[src/rtl/fifo_serial_tx.sv]
// FIFO read-side consumer: pops words and sends them as UART-style frames, LSB first.
// Define PARITY_EN to add a parity bit (even/odd chosen by PAR_TYPE) before the stop bit.
`timescale 1ns/1ps
module fifo_serial_tx #(
   parameter int DATA_WIDTH = 8,
   parameter int PRESCALE   = 8,
   parameter int PAR_TYPE   = 0
) (
   input  logic                  CLK,
   input  logic                  RST,
   input  logic                  EN,
   input  logic                  EMPTY,
   input  logic [DATA_WIDTH-1:0] RD_DATA,
   output logic                  R_INC,
   output logic                  TX_OUT,
   output logic                  BUSY
);

   localparam int BW = (DATA_WIDTH > 1) ? $clog2(DATA_WIDTH) : 1;

   typedef enum logic [2:0] {
      IDLE,
      START,
      DATA,
`ifdef PARITY_EN
      PARITY,
`endif
      STOP
   } state_t;

   state_t                state;
   state_t                next_state;
   logic [DATA_WIDTH-1:0] shift_reg;
   logic [BW-1:0]         bit_cnt;
   logic [7:0]            pre_cnt;
   logic                  bit_end;
   logic                  last_bit;

   assign bit_end  = (pre_cnt == 8'(PRESCALE - 1));
   assign last_bit = (bit_cnt == BW'(DATA_WIDTH - 1));

`ifdef PARITY_EN
   logic parity_bit;

   always_ff @(posedge CLK or posedge RST) begin
      if (RST) begin
         parity_bit <= 1'b0;
      end else if (R_INC) begin
         parity_bit <= (^RD_DATA) ^ (PAR_TYPE != 0);
      end
   end
`else
   logic unused_par_type;
   assign unused_par_type = (PAR_TYPE != 0);
`endif

   always_ff @(posedge CLK or posedge RST) begin
      if (RST) begin
         state <= IDLE;
      end else begin
         state <= next_state;
      end
   end

   // R_INC is gated by RST so a FIFO that is non-empty during reset is never popped.
   always_comb begin
      next_state = state;
      R_INC      = 1'b0;
      TX_OUT     = 1'b1;
      BUSY       = 1'b1;
      case (state)
         IDLE: begin
            BUSY = 1'b0;
            if (EN && !EMPTY && !RST) begin
               R_INC      = 1'b1;
               next_state = START;
            end
         end
         START: begin
            TX_OUT = 1'b0;
            if (bit_end) next_state = DATA;
         end
         DATA: begin
            TX_OUT = shift_reg[0];
            if (bit_end && last_bit) begin
`ifdef PARITY_EN
               next_state = PARITY;
`else
               next_state = STOP;
`endif
            end
         end
`ifdef PARITY_EN
         PARITY: begin
            TX_OUT = parity_bit;
            if (bit_end) next_state = STOP;
         end
`endif
         STOP: begin
            if (bit_end) next_state = IDLE;
         end
         default: begin
            BUSY       = 1'b0;
            next_state = IDLE;
         end
      endcase
   end

   always_ff @(posedge CLK or posedge RST) begin
      if (RST) begin
         shift_reg <= '0;
         bit_cnt   <= '0;
         pre_cnt   <= '0;
      end else begin
         if (state == IDLE || bit_end) begin
            pre_cnt <= '0;
         end else begin
            pre_cnt <= pre_cnt + 8'd1;
         end
         if (R_INC) begin
            shift_reg <= RD_DATA;
         end else if (state == DATA && bit_end) begin
            shift_reg <= shift_reg >> 1;
            bit_cnt   <= last_bit ? '0 : bit_cnt + 1'b1;
         end
      end
   end

endmodule

[config.mk]
export PLATFORM = ihp-sg13g2
export DESIGN_NAME = fifo_serial_tx
export DESIGN_NICKNAME = d
export VERILOG_FILES = /design/src/rtl/fifo_serial_tx.sv
export SDC_FILE = /design/constraint.sdc
export NUM_CORES = 1
export LEC_CHECK = 0
export BUFFER_PORTS_ARGS = -buffer_cell sg13g2_buf_2
export CORE_MARGIN = 25
export CORE_UTILIZATION = 45
export CTS_CLUSTER_DIAMETER = 80
export DETAILED_ROUTE_END_ITERATION = 12
export HOLD_SLACK_MARGIN = 0.05
export PLACE_DENSITY = 0.72
export RECOVER_POWER = 25
export SLEW_MARGIN = 20
export SYNTH_ARGS = -nofsm -noshare
export SYNTH_HDL_FRONTEND = slang
export SYNTH_SLANG_ARGS = --single-unit
[constraint.sdc]
create_clock -name CLK -period 1.3 [get_ports CLK]
set_input_delay 0.065 -clock CLK [delete_from_list [all_inputs] [get_ports CLK]]
set_output_delay 0.065 -clock CLK [all_outputs]
set_load 0.02 [all_outputs]
==> results of run 1 <==
per-layer routing:
| metal | vias up | GRT usage [%] | part of all wire [%] |
|---|---|---|---|
| Metal5 | - | 0 | 0 |
| Metal4 | 0 | 0 | 0.072 |
| Metal3 | 2 | 5.66 | 47 |
| Metal2 | 328 | 8.05 | 53 |
| Metal1 | 405 | - | - |
repair_timing:
item,in CTS,in global routing
setup endpoints to repair,0,1
hold buffers,1,0
setup buffers,0,0
gates resized for setup,0,1
hold endpoints to repair,1,0
through the flow:
step                      worst slack, ns  total power [mW]  hold slack (ns)
after floorplan                     0.187             0.877            0.161
after global placement              0.206             0.892            0.231
after detailed placement            0.166             0.892            0.247
after CTS                           0.119              1.11           0.0681
after global routing               0.0150              1.14           0.0606
final                               0.137              1.10           0.0716
cells in the final DEF, fill, tap and decap left out, drive strengths merged:
cell type     n
and4          1
and2          1
dfrbpq       21
dlygate4sd3   1
nand3         3
nand2        14
or4           1
or2           1
nand2b        2
nor4          3
xnor2         5
buf          27
a22oi         7
o21ai         8
nor2         11
xor2          5
nand4         3
nor3          2
a21oi         2
inv           7
path summary, 6_finish.rpt:
kind	startpoint	endpoint	slack, ns	depth (start not counted)
setup / recovery	pre_cnt[4]	shift_reg[3]	0.14	5
hold / removal	EN	state[0]	0.07	3
setup reg to reg	pre_cnt[4]	shift_reg[3]	0.14	5
hold reg to reg	bit_cnt[2]	bit_cnt[2]	0.29	1
max in group asynchronous	RST	bit_cnt[1]	0.78	3
min in group asynchronous	RST	shift_reg[0]	0.22	2
power breakdown:
part / switching (mW) / internal (mW) / total, mW
sequential: 0.000778 / 0.852 / 0.853
clock: 0.141 / 0.0839 / 0.225
combinational: 0.0130 / 0.0118 / 0.0248
total: 0.154 / 0.948 / 1.10
worst max-delay path, delay by kind of cell (launching register included):
kind | cells | cell delay [ns]
compound gates | 2 | 0.16
buf+inv | 1 | 0.21
flops | 1 | 0.24
simple gates | 2 | 0.44
cell type report:
class | instances | area (um2) | share of cell area, %
Clock buffer | 5 | 45.4 | 2.26
Clock inverter | 3 | 16.3 | 0.813
Inverter | 4 | 23.6 | 1.17
Multi-Input combinational cell | 69 | 695 | 34.6
Sequential cell | 21 | 1030 | 51.2
Timing Repair Buffer | 23 | 200 | 9.94
kinds of logic after synthesis:
family	Yosys count	synth area share [%]
AO/OA/AOI/OAI	17	9.47
XOR/XNOR	10	8.25
buffers and inverters	5	2.68
flip-flops	21	58.5
AND/OR/NAND/NOR	42	21.1
==> run_results.csv, run 1 <==
group,metric,value,unit
timing,finalSetupViolCount,0,
synth,syn_area,0.00176,mm2
synth,yosysUniqueCellTypes,22,
clocking,cts.path.max_buffers,2,
routing,wl_per_cell,22.2,um
clocking,worstSkewPairLatency,0.19,ns
critical_path,cpMaxStageDelayCell,"dfrbpq_1",
timing,max_freq,860,MHz
cells_and_area,final_cells,125,
die,num_rows,16,
power_and_ir_drop,p_leak,119,nW
clocking,clkTransAtPathRegs,0.07,ns
cells_and_area,design_area,0.00201,mm2
timing,finalHoldViolations,0,
critical_path,cp.arrival,1.23,ns
critical_path,path_class,"reg -> reg",
synth,synth_top_cell_area_share,58.5,%
synth,synth_common_cells,"dfrbpq_1, nand2_1, nor2_1",
routing,drc,0,
routing,wl_metal4,2,um
timing,fin_crit,1.16,ns
die,die_w,113,um
clocking,cts_buffers,5,
routing,wl_metal2,1480,um
placed_design,dp_hpwl,2150,um
critical_path,cp.required,1.37,ns
synth,synth_cells,95,
placed_design,portBuffers,14,
synth,synth_fp_nets,107,
synth,yosysMostFrequentCell,"dfrbpq_1",
clocking,htreeDepth,2,
die,dieArea,0.0127,mm2
synth,synthTopCellsByArea,"dfrbpq_1, nand2_1, nor2_1, a22oi_1, o21ai_1",
synth,synth_flop_cell,"dfrbpq_1",
cells_and_area,fin_nets,136,
flow_run,drv_cap,0,
timing,drv_slew,0,
routing,first_pass_iters,4,
synth,ys_ff_latch,21,
routing,wirelength,2780,um
clocking,clock-root-buffer,"buf_2",
die,initial_utilization,47.0,%
cells_and_area,area_growth,14.1,%
timing,rsz0062_at_grt,"no",
critical_path,crit_path_max_incr_delay,0.24,ns
cells_and_area,antenna_cells,0,
power_and_ir_drop,p_per_area,549,mW/mm2
critical_path,crit_chain,"or4_1 > nor4_2 > buf_1 > a22oi_1 > o21ai_1",
global_route,antenna_found_initial,0,
synth,avgSynthCellArea,18.5,um2
synth,yosysWarnings,1,
critical_path,critPathMaxFanout,8,
routing,vias,735,
routing,drtAntennaViolNets,0,
routing,wl_metal3,1300,um
placed_design,routabilityCongestion,0.497,
critical_path,startpoint_type,"register",
timing,worst_slew_pin_slew,0.278,ns
routing,drtIter0Drc,35,
placed_design,dpl_cell_area,0.00192,mm2
hold_path,hp-class,"in -> reg",
clocking,cts_sinks,21,
outcome,outcome,"finished, final reports clean",
global_route,grt_overflow_total,0,
global_route,grt_max_degree,9,
die,pin_count,15,
placed_design,place_inst,116,
die,die_height,113,um
synth,ys_seq_area_share,58.5,%
die,core_region_area,0.00374,mm2
timing,finalCritPeriodShare,89.5,%
timing,fin_skew,0.00532,ns
timing,drv_fanout,0,
clocking,cts_tree,"built",
cells_and_area,fillers,204,
cells_and_area,fin_util,53.6,%
synth,yosys.area.top_type,"dfrbpq_1",
timing,fin_setup_tns,0,ns
global_route,grt_pass1_vias,765,
routing,viasPerCell,5.88,
die,taps,0,
global_route,grt_first_pass_wirelength,4620,um
critical_path,setup.worst_path.end_class,"register",
global_route,grt.total_usage,3.36,%
cells_and_area,drive_gt1_share,17.6,%
power_and_ir_drop,irDropWorstVdd,3850,uV
timing,slew_headroom,88.9,%
Power figures use the tool's default switching activity.
==> inputs of run 2 (changes only) <==
--- a/config.mk
+++ b/config.mk
@@ -6,12 +6,14 @@
 export NUM_CORES = 1
 export LEC_CHECK = 0
 export BUFFER_PORTS_ARGS = -buffer_cell sg13g2_buf_2
+export CELL_PAD_IN_SITES_DETAIL_PLACEMENT = 1
+export CELL_PAD_IN_SITES_GLOBAL_PLACEMENT = 1
 export CORE_MARGIN = 25
 export CORE_UTILIZATION = 45
 export CTS_CLUSTER_DIAMETER = 80
 export DETAILED_ROUTE_END_ITERATION = 12
 export HOLD_SLACK_MARGIN = 0.05
-export PLACE_DENSITY = 0.72
+export PLACE_DENSITY = 0.85
 export RECOVER_POWER = 25
 export SLEW_MARGIN = 20
 export SYNTH_ARGS = -nofsm -noshare
==> run 2 against run 1 <==
Sequential share of layout area is 0.18 points lower. Clock-buffer cell count stayed put. Clock skew is 0.0034 ns higher. Critical path type unchanged. Critical endpoint is now shift_reg[4]. Largest cell class unchanged.
==> run_results.csv, run 2 (synthesis results as in run 1) <==
group,metric,value,unit
timing,slew_headroom,89.2,%
routing,first_pass_iters,4,
power_and_ir_drop,p_per_area,550,mW/mm2
die,taps,0,
cells_and_area,drive_gt1_share,17.5,%
critical_path,cpMaxStageDelayCell,"or4_1",
clocking,worstSkewPairLatency,0.20,ns
die,pin_count,15,
critical_path,crit_end,"shift_reg[4]",
timing,fin_crit,1.19,ns
cells_and_area,fin_util,53.8,%
critical_path,critPathMaxFanout,8,
critical_path,crit-reg2reg-capture,"shift_reg[4]",
cells_and_area,area_growth,14.5,%
critical_path,startpoint_type,"register",
die,die_w,113,um
routing,wl_metal3,1330,um
die,dieArea,0.0127,mm2
critical_path,r2r_slack,0.11,ns
critical_path,crit_start,"pre_cnt[4]",
critical_path,crit_path_max_incr_delay,0.26,ns
timing,finalHoldViolations,0,
critical_path,cp.required,1.38,ns
die,die_height,113,um
timing,worst_slew_pin_slew,0.271,ns
die,num_rows,16,
critical_path,worst-path-stages,5,
global_route,grt_first_pass_wirelength,5090,um
timing,fin_setup_tns,0,ns
critical_path,crit_buf_inv,1,
cells_and_area,antenna_cells,0,
critical_path,path_class,"reg -> reg",
power_and_ir_drop,p_leak,104,nW
routing,drtAntennaViolNets,0,
clocking,htreeDepth,2,
timing,rsz0062_at_grt,"no",
global_route,grt_overflow_total,0,
clocking,clkTransAtPathRegs,0.07,ns
placed_design,portBuffers,14,
power_and_ir_drop,p_total,1.11,mW
cells_and_area,final_cells,126,
placed_design,dp_hpwl,2480,um
routing,drc,0,
routing,wl_per_cell,24.8,um
global_route,grt_pass1_vias,796,
cells_and_area,final_cell_mix,"dfrbpq_1, buf_2, nand2_1",
die,initial_utilization,47.0,%
routing,drtIter0Drc,72,
timing,drv_fanout,0,
timing,finalCritPeriodShare,91.4,%
timing,max_freq,842,MHz
clocking,cts_sinks,21,
clocking,clock-root-buffer,"buf_2",
power_and_ir_drop,irDropWorstVdd,4710,uV
critical_path,regToRegStartpoint,"pre_cnt[4]",
placed_design,place_inst,117,
routing,wl_metal4,26,um
routing,vias,751,
critical_path,crit_chain,"or4_1 > nor4_2 > buf_1 > a22oi_1 > o21ai_1",
die,core_region_area,0.00374,mm2
timing,finalSetupViolCount,0,
flow_run,drv_cap,0,
global_route,grt.total_usage,3.76,%
cells_and_area,fillers,253,
routing,wirelength,3120,um
clocking,cts.path.max_buffers,2,
clocking,cts_tree,"built",
cells_and_area,final_common_cell,"dfrbpq_1",
critical_path,cp.arrival,1.27,ns
critical_path,path_delay_family,"simple AND/OR/NAND/NOR gates",
timing,fin_skew,0.00869,ns
global_route,grt_max_degree,9,
clocking,cts_buffers,5,
hold_path,hp-class,"in -> reg",
critical_path,rr_worst_depth,5,
critical_path,setup.worst_path.end_class,"register",
routing,wl_metal2,1760,um
cells_and_area,fin_nets,137,
routing,viasPerCell,5.96,
outcome,outcome,"finished, final reports clean",
global_route,antenna_found_initial,0,
timing,drv_slew,0,
placed_design,routabilityCongestion,0.486,
## run 2: worst register-to-register path, stage by stage, from the launching register on
cell	delay (ns)
dfrbpq_1	0.24
or4_1	0.26
nor4_2	0.21
buf_1	0.20
a22oi_1	0.10
o21ai_1	0.05
## run 2: worst min path at each step
| stage | to | startpoint | slack (ns) | cells after the start |
|---|---|---|---|---|
| 2_1_floorplan | shift_reg[7] | RD_DATA[7] | 0.16 | 2 |
| 3_3_place_gp | shift_reg[7] | RD_DATA[7] | 0.23 | 3 |
| 3_5_place_dp | shift_reg[7] | RD_DATA[7] | 0.23 | 3 |
| 4_1_cts | shift_reg[1] | RD_DATA[1] | 0.07 | 3 |
| 5_1_grt | state[0] | EN | 0.06 | 3 |
| 6_report | shift_reg[1] | RD_DATA[1] | 0.07 | 3 |
## run 2: repair_timing
action | CTS | global route
hold buffers | 1 | 0
setup endpoints to repair | 0 | 1
hold endpoints to repair | 1 | 0
setup buffers | 0 | 0
gates resized for setup | 0 | 1
## run 2: final cells by class
type	instances	area, um2	share of cell area [%]
sequential	21	1030	51.0
multi-input combinational	69	695	34.5
timing repair buffer	24	207	10.3
clock buffer	5	45.4	2.25
inverter	4	23.6	1.17
clock inverter	3	16.3	0.810
## run 2: power by group
| group | total (mW) | internal (mW) | switching [mW] |
|---|---|---|---|
| combinational | 0.0258 | 0.0123 | 0.0136 |
| sequential | 0.853 | 0.852 | 0.000865 |
| clock | 0.230 | 0.0839 | 0.146 |
| total | 1.11 | 0.948 | 0.161 |
## run 2: routing by layer
| metal | share of wire, % | vias to the layer above | global-route usage, % |
|---|---|---|---|
| Metal1 | - | 408 | - |
| Metal2 | 56 | 334 | 9.56 |
| Metal3 | 43 | 9 | 5.89 |
| Metal4 | 0.83 | 0 | 0 |
| Metal5 | 0 | - | 0 |
## run 2: stage by stage
| step | cell area, um2 | hold slack [ns] | worst slack, ns |
|---|---|---|---|
| 2_1_floorplan | 1760 | 0.161 | 0.187 |
| 3_3_place_gp | 1930 | 0.230 | 0.202 |
| 3_5_place_dp | 1930 | 0.230 | 0.123 |
| 4_1_cts | 2010 | 0.0701 | 0.0992 |
| 5_1_grt | 2020 | 0.0604 | 0.00143 |
| 6_report | 2020 | 0.0690 | 0.112 |
